[src/rtl/apb_rr_master.sv]
// Round-robin APB master: arbitrates NUM_REQ requesters onto one APB bus and
// runs each transfer through SETUP/ACCESS with wait states, PSLVERR and a stall timeout.
module apb_rr_master #(
    parameter int NUM_REQ    = 4,
    parameter int ADDR_WIDTH = 32,
    parameter int DATA_WIDTH = 32,
    parameter int TIMEOUT    = 16,
    localparam int ID_W      = (NUM_REQ > 1) ? $clog2(NUM_REQ) : 1,
    localparam int CNT_W     = (TIMEOUT > 0) ? $clog2(TIMEOUT + 1) : 1
) (
    input  logic                             PCLK,
    input  logic                             PRESETn,
    input  logic [NUM_REQ-1:0]               req_valid,
    input  logic [NUM_REQ-1:0]               req_write,
    input  logic [NUM_REQ*ADDR_WIDTH-1:0]    req_addr,
    input  logic [NUM_REQ*DATA_WIDTH-1:0]    req_wdata,
    output logic [NUM_REQ-1:0]               req_ready,
    output logic                             rsp_valid,
    output logic [ID_W-1:0]                  rsp_id,
    output logic [DATA_WIDTH-1:0]            rsp_rdata,
    output logic                             rsp_err,
    output logic                             rsp_timeout,
    output logic                             PSEL,
    output logic                             PENABLE,
    output logic                             PWRITE,
    output logic [ADDR_WIDTH-1:0]            PADDR,
    output logic [DATA_WIDTH-1:0]            PWDATA,
    input  logic [DATA_WIDTH-1:0]            PRDATA,
    input  logic                             PREADY,
    input  logic                             PSLVERR
);

    typedef enum logic [1:0] {
        ST_IDLE   = 2'd0,
        ST_SETUP  = 2'd1,
        ST_ACCESS = 2'd2
    } state_t;

    state_t                  state_r;
    logic [ID_W-1:0]         last_grant_r;
    logic [CNT_W-1:0]        tmo_cnt_r;
    logic                    psel_r;
    logic                    penable_r;
    logic                    pwrite_r;
    logic [ADDR_WIDTH-1:0]   paddr_r;
    logic [DATA_WIDTH-1:0]   pwdata_r;
    logic                    rsp_valid_r;
    logic [ID_W-1:0]         rsp_id_r;
    logic [DATA_WIDTH-1:0]   rsp_rdata_r;
    logic                    rsp_err_r;
    logic                    rsp_timeout_r;

    logic                    grant_found_s;
    logic [ID_W-1:0]         grant_idx_s;
    logic [ID_W-1:0]         cand_idx_s;
    logic [NUM_REQ-1:0]      req_ready_s;
    logic                    timeout_hit_s;
    logic                    sel_write_s;
    logic [ADDR_WIDTH-1:0]   sel_addr_s;
    logic [DATA_WIDTH-1:0]   sel_wdata_s;

    // Round-robin search: first valid requester strictly after last_grant, wrapping.
    always_comb begin
        grant_found_s = 1'b0;
        grant_idx_s   = '0;
        cand_idx_s    = '0;
        for (int k = 1; k <= NUM_REQ; k++) begin
            cand_idx_s    = ID_W'((int'(last_grant_r) + k) % NUM_REQ);
            grant_idx_s   = (!grant_found_s && req_valid[cand_idx_s]) ? cand_idx_s : grant_idx_s;
            grant_found_s = grant_found_s | req_valid[cand_idx_s];
        end
    end

    // One-hot accept, only ever offered while idle.
    always_comb begin
        req_ready_s = '0;
        if ((state_r == ST_IDLE) && grant_found_s) begin
            req_ready_s[grant_idx_s] = 1'b1;
        end else begin
            req_ready_s = '0;
        end
    end

    // Mux the winning requester's fields for latching into the APB registers.
    always_comb begin
        sel_write_s = req_write[grant_idx_s];
        sel_addr_s  = req_addr[grant_idx_s*ADDR_WIDTH +: ADDR_WIDTH];
        sel_wdata_s = req_wdata[grant_idx_s*DATA_WIDTH +: DATA_WIDTH];
    end

    // The stall that would make the count reach TIMEOUT triggers the abort.
    always_comb begin
        if (TIMEOUT != 0) begin
            timeout_hit_s = (tmo_cnt_r == CNT_W'(TIMEOUT - 1));
        end else begin
            timeout_hit_s = 1'b0;
        end
    end

    // Transfer sequencer with registered APB and response outputs.
    always_ff @(posedge PCLK or negedge PRESETn) begin
        if (!PRESETn) begin
            state_r       <= ST_IDLE;
            last_grant_r  <= ID_W'(NUM_REQ - 1);
            tmo_cnt_r     <= '0;
            psel_r        <= 1'b0;
            penable_r     <= 1'b0;
            pwrite_r      <= 1'b0;
            paddr_r       <= '0;
            pwdata_r      <= '0;
            rsp_valid_r   <= 1'b0;
            rsp_id_r      <= '0;
            rsp_rdata_r   <= '0;
            rsp_err_r     <= 1'b0;
            rsp_timeout_r <= 1'b0;
        end else begin
            rsp_valid_r <= 1'b0;
            case (state_r)
                ST_IDLE: begin
                    tmo_cnt_r <= '0;
                    if (grant_found_s) begin
                        pwrite_r     <= sel_write_s;
                        paddr_r      <= sel_addr_s;
                        pwdata_r     <= sel_wdata_s;
                        last_grant_r <= grant_idx_s;
                        psel_r       <= 1'b1;
                        penable_r    <= 1'b0;
                        state_r      <= ST_SETUP;
                    end else begin
                        state_r      <= ST_IDLE;
                    end
                end
                ST_SETUP: begin
                    penable_r <= 1'b1;
                    state_r   <= ST_ACCESS;
                end
                ST_ACCESS: begin
                    if (PREADY) begin
                        psel_r        <= 1'b0;
                        penable_r     <= 1'b0;
                        rsp_valid_r   <= 1'b1;
                        rsp_id_r      <= last_grant_r;
                        rsp_err_r     <= PSLVERR;
                        rsp_timeout_r <= 1'b0;
                        rsp_rdata_r   <= pwrite_r ? '0 : PRDATA;
                        tmo_cnt_r     <= '0;
                        state_r       <= ST_IDLE;
                    end else if (timeout_hit_s) begin
                        psel_r        <= 1'b0;
                        penable_r     <= 1'b0;
                        rsp_valid_r   <= 1'b1;
                        rsp_id_r      <= last_grant_r;
                        rsp_err_r     <= 1'b1;
                        rsp_timeout_r <= 1'b1;
                        rsp_rdata_r   <= '0;
                        tmo_cnt_r     <= '0;
                        state_r       <= ST_IDLE;
                    end else begin
                        tmo_cnt_r     <= tmo_cnt_r + CNT_W'(1);
                    end
                end
                default: begin
                    psel_r    <= 1'b0;
                    penable_r <= 1'b0;
                    tmo_cnt_r <= '0;
                    state_r   <= ST_IDLE;
                end
            endcase
        end
    end

    assign req_ready   = req_ready_s;
    assign rsp_valid   = rsp_valid_r;
    assign rsp_id      = rsp_id_r;
    assign rsp_rdata   = rsp_rdata_r;
    assign rsp_err     = rsp_err_r;
    assign rsp_timeout = rsp_timeout_r;
    assign PSEL        = psel_r;
    assign PENABLE     = penable_r;
    assign PWRITE      = pwrite_r;
    assign PADDR       = paddr_r;
    assign PWDATA      = pwdata_r;

endmodule

[config.mk]
export PLATFORM = asap7
export DESIGN_NAME = apb_rr_master
export DESIGN_NICKNAME = d
export VERILOG_FILES = /design/src/rtl/apb_rr_master.sv
export SDC_FILE = /design/constraint.sdc
export NUM_CORES = 1
export LEC_CHECK = 0
export ABC_AREA = 1
export BUFFER_PORTS_ARGS = -buffer_cell BUFx2_ASAP7_75t_R
export CAP_MARGIN = 5
export CORE_UTILIZATION = 45
export CORNER = WC
export CTS_CLUSTER_SIZE = 20
export DETAILED_ROUTE_END_ITERATION = 16
export GPL_TIMING_DRIVEN = 0
export HOLD_SLACK_MARGIN = 12.0
export PLACE_DENSITY_LB_ADDON = 0.2
export SYNTH_ARGS = -nofsm -noshare
export SYNTH_HDL_FRONTEND = slang
export SYNTH_SLANG_ARGS = --single-unit
[constraint.sdc]
# times in ps, capacitances in fF
create_clock -name PCLK -period 1500 [get_ports PCLK]
set_input_delay 300 -clock PCLK [delete_from_list [all_inputs] [get_ports PCLK]]
set_output_delay 300 -clock PCLK [all_outputs]
set_load 1 [all_outputs]
==> results.py, run 1 <==
metrics = {
    "outcome": {
        "status": "finished, final reports clean",
    },
    "global_route": {
        "overflow": 0,
        "first_global_vias": 11600,
        "grt_max_degree": 40,
        "track_usage_pct": 12.8,
        "grt_pass1_wl_um": 6110,
    },
    "timing": {
        "whs_ps": 80.9,
        "fmax_ghz": 0.899,
        "finalCriticalPeriod_ps": 1112,
        "clock_skew_ps": 7.67,
        "hold_viol": 0,
        "fin_tns_setup_ps": 0,
        "finalWorstSetupSlack_ps": 388,
        "rsz0062_at_grt": "no",
        "slew_violations": 0,
        "period_share_pct": 74.1,
        "slew_headroom_pct": 50.6,
        "finalSetupViolCount": 0,
        "tightest_slew_ps": 158,
    },
    "synthesis": {
        "synth_largest_area_cell": "DFFASRHQNx1",
        "synth_comb_area_leader": "compound AO/OA/AOI/OAI gates",
        "synthDistinctLibCells": 23,
        "synth_common_cells": "226 x AOI21x1, 205 x INVx1, 132 x NOR2x1",
        "synth.most_common_cell": "AOI21x1",
        "synth_compound_area_share_pct": 32.6,
        "async_reset_ff_share_pct": 100,
        "yosys_warnings": 1,
        "ys_seq_elements": 113,
        "avgSynthCellArea_um2": 0.118,
        "synth-adder-area-share_pct": 0,
        "synth-simple-area-share_pct": 23.7,
        "mappedNetlistArea_um2": 136,
        "synthFlopType": "DFFASRHQNx1",
        "yosys-top-cells-area": "DFFASRHQNx1 31%, AOI21x1 19%, NOR2x1 8.5%",
        "synthXorXnorAreaFrac_pct": 0.128,
        "yosys.area.top_type_share_pct": 31.4,
        "syn_inst": 1152,
        "ys_seq_area_share_pct": 31.4,
    },
    "cts": {
        "tritoncts": "built",
        "cts_root_buf": "BUFx4",
        "cts_max_level": 4,
        "clkSlewWorstSetupHoldPaths_ps": 23,
        "cts_buffers": 17,
        "insertion_delay_ps": 125,
        "cts.sinks": 113,
        "postCtsHoldBufs": 0,
        "cts_resized": 0,
        "post-cts-setup-buffers": 0,
        "cts.path.max_buffers": 2,
    },
    "floorplan": {
        "num_rows": 64,
        "start_util_pct": 45.5,
        "die_width_um": 19.4,
        "pin_count": 408,
        "fp.coreArea_um2": 300,
        "die_area_um2": 377,
        "die_h_um": 19.4,
    },
    "routing": {
        "viasPerCell": 6.60,
        "drt-initial-drc-count": 150,
        "dr_wl_m3_um": 1720,
        "first_pass_iters": 3,
        "highest_layer": "M5",
        "wl_m2_um": 1410,
        "m4_length_um": 522,
        "antenna_left": 0,
        "vias": 12100,
        "drc": 0,
        "wl_um": 3990,
        "wire_per_inst_um": 2.18,
    },
    "final_layout": {
        "nFillCells": 1763,
        "post-route-util_pct": 60.3,
        "n_antenna_cell": 0,
        "nets": 1992,
        "area_growth_pct": 32.3,
        "layout-drive-gt1-share_pct": 32.3,
    },
    "worst_setup_path": {
        "rrSetupSlack_ps": 849,
        "critical_path.max_fanout": 10,
        "cp.arrival_ps": 812,
        "endpoint_kind": "output pin",
        "r2r_cells": 14,
        "required_ps": 1200,
        "crit_start": "req_valid[3]",
        "start_kind": "input pin",
        "r2r-end": "PADDR[13]$_DFFE_PN0P_",
        "path_class": "input pin to output pin",
        "worstReg2RegStart": "last_grant_r[0]$_DFFE_PN1P_",
    },
    "placed_design": {
        "port_buffers": 407,
        "dp_hpwl_um": 3280,
        "post-place-ws_ps": 382,
        "gp_congestion": 0.584,
    },
    "worst_hold_path": {
        "worstHoldEndpoint": "rsp_rdata[26]$_DFFE_PN0P_",
        "hold_start": "rsp_rdata[26]$_DFFE_PN0P_",
        "hold_path.class": "register to register",
        "holdPathStages": 1,
    },
    "run": {
        "cap_violations": 0,
    },
}
[layout by cell type (no fill, tap or decap), types with 4 or more instances in the layout]
master and instances:
AND2x2 6, AND3x1 29, AO21x1 84, AOI21x1 226, BUFx10 17, BUFx2 472
BUFx3 17, BUFx4f 6, DFFASRHQNx1 113, INVx1 205, INVx3 5, INVx4 4
INVx6 5, NAND2x1 92, NAND2x2 4, NAND3x1 39, NOR2x1 132, OA21x2 4
OAI21x1 86, OR3x1 32, TIEHIx1 113
[cells by family after synthesis]
family / count (synthesis)
compound gates: 403
flops: 113
buf+inv: 300
other cells: 1
simple gates: 334
xor+xnor: 1
[registers in the layout (all words and copies together), names as in the netlist, 2 cells and up]
name and flops:
PADDR 32, PWDATA 32, rsp_rdata 32, tmo_cnt_r 5
last_grant_r 2, rsp_id 2, state_r 2
[per-layer routing]
metal  vias up  GRT usage (%)
M6           0              0
M3         880           23.0
M4         272           6.45
M1        4641              -
M5           0           6.76
M7           -              0
M2        6296           27.4
[worst max path at each step]
stage / to / slack (ps) / cells after the start
2_1_floorplan: req_ready[2] / 508 / 10
3_3_place_gp: req_ready[2] / 386 / 12
3_5_place_dp: req_ready[2] / 382 / 12
4_1_cts: req_ready[2] / 381 / 12
5_1_grt: req_ready[2] / 362 / 12
6_report: req_ready[2] / 388 / 12
[layout make-up]
| type | instances | area, um^2 | area share (%) |
|---|---|---|---|
| sequential | 113 | 42.8 | 23.7 |
| buffer | 91 | 7.32 | 4.05 |
| clock buffer | 19 | 3.65 | 2.02 |
| clock inverter | 13 | 1.47 | 0.816 |
| tap | 128 | 3.73 | 2.07 |
| timing repair buffer | 409 | 30.4 | 16.8 |
| multi-input combinational | 738 | 77.0 | 42.6 |
| inverter | 209 | 9.23 | 5.11 |
| tie | 113 | 4.94 | 2.74 |
[worst max-delay path, stage by stage]
cell and delay [ps]:
BUFx2 30, INVx1 25, NAND2x1 19, NAND2x1 37, NAND2x1 45, OAI21x1 47
OAI21x1 71, NAND2x2 53, BUFx4f 54, BUFx4f 50, AND3x1 44, BUFx2 31
[metrics by stage]
step,instance area (um^2),instances
after CTS,181,1833
final,181,1833
after global routing,181,1833
after detailed placement,175,1801
after global placement,175,1799
after floorplan,141,1264
Power of run 1 is left out: the tool's default activity adds up to more than one toggle a clock period on the data nets, which glitch-free logic cannot reach.
==> run 2, diff against run 1 <==
==> constraint.sdc (replaced) <==
# times in ps, capacitances in fF
create_clock -name PCLK -period 970 [get_ports PCLK]
set_input_delay 194 -clock PCLK [delete_from_list [all_inputs] [get_ports PCLK]]
set_output_delay 194 -clock PCLK [all_outputs]
set_load 1 [all_outputs]
==> run 2 against run 1 <==
  * Via count about the same
  * Clock skew about the same
  * Global-route usage unchanged
  * Hold slack got worse by 1.4 ps
  * Sequential share of layout area about the same
  * Worst setup slack got worse by 330 ps
  * Highest routed layer unchanged
==> results.py, run 2 (synthesized netlist as in run 1, its figures left out) <==
metrics = {
    "outcome": {
        "status": "finished, final reports clean",
    },
    "floorplan": {
        "num_rows": 64,
        "fp.coreArea_um2": 300,
        "die_area_um2": 377,
        "start_util_pct": 45.5,
        "die_h_um": 19.4,
        "pin_count": 408,
        "die_width_um": 19.4,
    },
    "placed_design": {
        "dp_hpwl_um": 3280,
        "port_buffers": 407,
        "gp_congestion": 0.584,
        "placedCellCount": 1801,
    },
    "routing": {
        "wl_m2_um": 1400,
        "wire_per_inst_um": 2.17,
        "wl_um": 3990,
        "drt-initial-drc-count": 149,
        "first_pass_iters": 3,
        "drc": 0,
        "viasPerCell": 6.58,
        "m4_length_um": 526,
        "antenna_left": 0,
        "vias": 12100,
        "dr_wl_m3_um": 1720,
    },
    "timing": {
        "finalCriticalPeriod_ps": 909,
        "period_share_pct": 93.8,
        "slew_headroom_pct": 56.4,
        "fmax_ghz": 1.10,
        "rsz0062_at_grt": "no",
        "clock_skew_ps": 7.70,
        "slew_violations": 0,
        "finalSetupViolCount": 0,
        "hold_viol": 0,
        "fin_tns_setup_ps": 0,
        "tightest_slew_ps": 140,
    },
    "worst_setup_path": {
        "path_class": "register to output pin",
        "endpoint_kind": "output pin",
        "cp_cell_sequence": "BUFx3 > XNOR2x1 > INVx3 > NOR2x1 > NOR2x1 > OAI21x1 > NAND2x2 > NAND2x2 > BUFx4f > BUFx4f > AND3x1 > BUFx2",
        "required_ps": 776,
        "path_delay_family": "buffers and inverters",
        "cp.arrival_ps": 715,
        "cp_slowest_cell": "DFFASRHQNx1",
        "cp_num_buf_inv": 5,
        "max_stage_delay_ps": 85,
        "start_kind": "register",
        "critical_path.max_fanout": 10,
    },
    "final_layout": {
        "layout-drive-gt1-share_pct": 32.4,
        "fin_cells": 1836,
        "final_cell_mix": "475 x BUFx2, 226 x AOI21x1, 205 x INVx1",
        "area_growth_pct": 32.5,
        "final_common_cell": "BUFx2",
        "nets": 1995,
        "n_antenna_cell": 0,
    },
    "global_route": {
        "track_usage_pct": 12.8,
        "grt_pass1_wl_um": 6110,
        "overflow": 0,
        "grt_max_degree": 40,
        "first_global_vias": 11600,
    },
    "cts": {
        "cts_max_level": 4,
        "cts_resized": 0,
        "cts.sinks": 113,
        "clkSlewWorstSetupHoldPaths_ps": 23,
        "postCtsHoldBufs": 0,
        "cts_buffers": 17,
        "cts.path.max_buffers": 2,
        "insertion_delay_ps": 125,
        "tritoncts": "built",
        "post-cts-setup-buffers": 0,
        "cts_root_buf": "BUFx4",
    },
    "worst_hold_path": {
        "hold_path.class": "input pin to asynchronous set/reset pin",
    },
    "run": {
        "cap_violations": 0,
    },
}
run 2: path summary, 6_finish.rpt:
check	from	endpoint	slack, ps	cells after the start
setup / recovery	last_grant_r[1]$_DFFE_PN1P_	req_ready[2]	61	12
max in group asynchronous	PRESETn	last_grant_r[0]$_DFFE_PN1P_	733	2
min in group PCLK	rsp_rdata[26]$_DFFE_PN0P_	rsp_rdata[26]$_DFFE_PN0P_	81	1
hold reg to reg	rsp_rdata[26]$_DFFE_PN0P_	rsp_rdata[26]$_DFFE_PN0P_	81	1
hold / removal	PRESETn	PWDATA[16]$_DFFE_PN0P_	80	1
setup reg to reg	last_grant_r[0]$_DFFE_PN1P_	PADDR[13]$_DFFE_PN0P_	320	14
run 2: metrics by stage:
stage               worst slack, ps  util (%)  hold WS (ps)  cell area, um^2
floorplan                       190         -          79.0              141
global placement               68.1      58.3          80.9              175
detailed placement             64.3      58.6          81.6              175
CTS                            15.7      60.3          81.5              181
global route                   25.0      60.3          75.9              181
finish                         60.6      60.3          79.5              181
run 2: final cells by class:
class,count,area (um^2)
clock buffers,19,3.65
multi-input cells,738,77.0
clock inverters,13,1.47
inverters,209,9.23
flip-flops and latches,113,42.8
tie cells,113,4.94
plain buffers,91,7.32
repair buffers,412,30.6
well taps,128,3.73
fillers,1764,119
run 2: worst reg2reg max path, stage by stage, from the launching register on:
cell and delay, ps:
DFFASRHQNx1 90, BUFx4f 45, INVx3 32, NAND2x1 27, NAND2x2 35, NAND2x1 41, OAI21x1 46, INVx1 24
NAND2x1 35, BUFx2 65, BUFx2 76, AOI21x1 33, NOR2x1 25, AOI21x1 18, NAND2x1 25
run 2: per-layer routing:
layer  global-route usage (%)  vias up  part of all wire, %
M7                          0        -                    0
M6                          0        0                    0
M5                       6.76        0                  8.5
M4                       6.45      267                   13
M3                       23.0      882                   43
M2                       27.4     6294                   35
M1                          -     4647                    -
Power of run 2 is left out for the same reason.
==> run 3, diff against run 2 <==
--- a/config.mk
+++ b/config.mk
@@ -10,11 +10,13 @@
 export CAP_MARGIN = 5
 export CORE_UTILIZATION = 45
 export CORNER = WC
+export CTS_BUF_LIST = BUFx4_ASAP7_75t_R
 export CTS_CLUSTER_SIZE = 20
 export DETAILED_ROUTE_END_ITERATION = 16
 export GPL_TIMING_DRIVEN = 0
 export HOLD_SLACK_MARGIN = 12.0
 export PLACE_DENSITY_LB_ADDON = 0.2
+export SLEW_MARGIN = 10
 export SYNTH_ARGS = -nofsm -noshare
 export SYNTH_HDL_FRONTEND = slang
 export SYNTH_SLANG_ARGS = --single-unit
==> run 3 against run 2 <==
  * Cell count did not move
  * Sequential cell count did not move
  * Clock skew fell by 0.34 ps
  * Register-to-register slack barely moved
  * Sequential share of layout area rose by 0.20 points
  * Maximum frequency rose by 1.7%
  * Critical path type unchanged
==> results.py, run 3 (synthesized netlist as in run 1, its figures left out) <==
metrics = {
    "routing": {
        "dr_wl_m3_um": 1700,
        "vias": 12000,
        "wl_um": 3970,
        "drc": 0,
        "antenna_left": 0,
        "m4_length_um": 500,
        "first_pass_iters": 4,
        "wire_per_inst_um": 2.16,
        "wl_m2_um": 1440,
        "viasPerCell": 6.53,
        "drt-initial-drc-count": 192,
    },
    "final_layout": {
        "area_growth_pct": 31.4,
        "n_antenna_cell": 0,
        "final_common_cell": "BUFx2",
        "fin_cells": 1836,
        "layout-drive-gt1-share_pct": 32.4,
        "final_cell_mix": "474 x BUFx2, 226 x AOI21x1, 205 x INVx1",
        "nets": 1995,
    },
    "timing": {
        "fmax_ghz": 1.12,
        "tightest_slew_ps": 129,
        "clock_skew_ps": 7.36,
        "fin_tns_setup_ps": 0,
        "whs_ps": 76.0,
        "finalCriticalPeriod_ps": 894,
        "rsz0062_at_grt": "no",
        "slew_violations": 0,
        "slew_headroom_pct": 59.7,
        "period_share_pct": 92.2,
        "finalWorstSetupSlack_ps": 75.7,
        "hold_viol": 0,
        "finalSetupViolCount": 0,
    },
    "cts": {
        "clkSlewWorstSetupHoldPaths_ps": 35,
        "cts.sinks": 113,
        "cts_max_level": 4,
        "cts_root_buf": "BUFx4",
        "cts_resized": 0,
        "tritoncts": "built",
        "cts_buffers": 17,
        "insertion_delay_ps": 109,
        "cts.path.max_buffers": 2,
    },
    "floorplan": {
        "pin_count": 408,
        "die_width_um": 19.4,
        "num_rows": 64,
        "die_h_um": 19.4,
        "die_area_um2": 377,
        "fp.coreArea_um2": 300,
        "start_util_pct": 45.5,
    },
    "worst_setup_path": {
        "crit_start": "last_grant_r[0]$_DFFE_PN1P_",
        "rrSetupSlack_ps": 320,
        "path_delay_family": "buffers and inverters",
        "path_class": "register to output pin",
        "cp_num_buf_inv": 5,
        "path_depth": 12,
        "required_ps": 776,
        "endpoint_kind": "output pin",
        "worstSetupEndpoint": "req_ready[2]",
        "cp_cell_sequence": "BUFx4f > INVx3 > NAND2x1 > NAND2x2 > NAND2x1 > OAI21x1 > OAI21x1 > NAND2x2 > BUFx4f > BUFx4f > AND3x1 > BUFx2",
        "cp.arrival_ps": 700,
        "r2r-end": "PADDR[13]$_DFFE_PN0P_",
        "cpMostUsedCell": "BUFx4f",
        "start_kind": "register",
        "worstReg2RegStart": "last_grant_r[0]$_DFFE_PN1P_",
        "cp_slowest_cell": "DFFASRHQNx1",
        "max_stage_delay_ps": 94,
        "r2r_cells": 14,
        "critical_path.max_fanout": 10,
    },
    "placed_design": {
        "gp_congestion": 0.584,
        "post-place-ws_ps": 63.2,
        "dp_hpwl_um": 3280,
        "placedCellCount": 1801,
        "port_buffers": 407,
    },
    "global_route": {
        "grt_pass1_wl_um": 6110,
        "grt_max_degree": 40,
        "track_usage_pct": 12.8,
        "overflow": 0,
        "first_global_vias": 11500,
    },
    "run": {
        "cap_violations": 0,
    },
    "worst_hold_path": {
        "hold_path.class": "input pin to asynchronous set/reset pin",
    },
    "outcome": {
        "status": "finished, final reports clean",
    },
}
-- run 3: cell types whose count changed in the layout (fill, tap and decap cells not counted) --
cell / delta
BUFx2: -1
BUFx5: -1
BUFx4: +17
BUFx6f: +1
BUFx10: -17
CKINVDCx5p33: +1
INVx4: -1
INVx6: -1
INVx3: +1
INVx2: +1
-- run 3: how the worst min path moves through the flow --
stage                     depth (start not counted)                   endpoint                      start
final                                             1     PWDATA[16]$_DFFE_PN0P_                    PRESETn
after global routing                              1     PWDATA[16]$_DFFE_PN0P_                    PRESETn
after CTS                                         1     PWDATA[16]$_DFFE_PN0P_                    PRESETn
after detailed placement                          1  rsp_rdata[19]$_DFFE_PN0P_  rsp_rdata[19]$_DFFE_PN0P_
after global placement                            1   rsp_rdata[3]$_DFFE_PN0P_   rsp_rdata[3]$_DFFE_PN0P_
after floorplan                                   1   rsp_rdata[0]$_DFFE_PN0P_   rsp_rdata[0]$_DFFE_PN0P_
-- run 3: area by class of cell --
cell class / instances / area [um^2]
tie cells: 113 / 4.94
clock buffers: 18 / 1.84
inverters: 209 / 9.23
well taps: 128 / 3.73
clock inverters: 14 / 1.72
repair buffers: 412 / 30.6
fillers: 1809 / 120
flip-flops and latches: 113 / 42.8
multi-input cells: 738 / 77.0
plain buffers: 91 / 7.32
-- run 3: per-layer routing --
metal  track usage (%)  vias to the layer above
M1                   -                     4646
M2                27.8                     6191
M3                23.0                      875
M4                6.01                      267
M5                6.64                        2
M6                   0                        0
M7                   0                        -
-- run 3: repair_timing --
action	4_1_cts	5_1_grt
setup endpoints to repair	0	1
hold buffers	0	0
setup buffers	0	3
-- run 3: per-stage QoR --
step / cell area (um^2) / util, %
6_report: 179 / 59.8
2_1_floorplan: 141 / -
4_1_cts: 179 / 59.7
3_3_place_gp: 175 / 58.3
3_5_place_dp: 175 / 58.6
5_1_grt: 179 / 59.8
Power of run 3 is left out for the same reason.
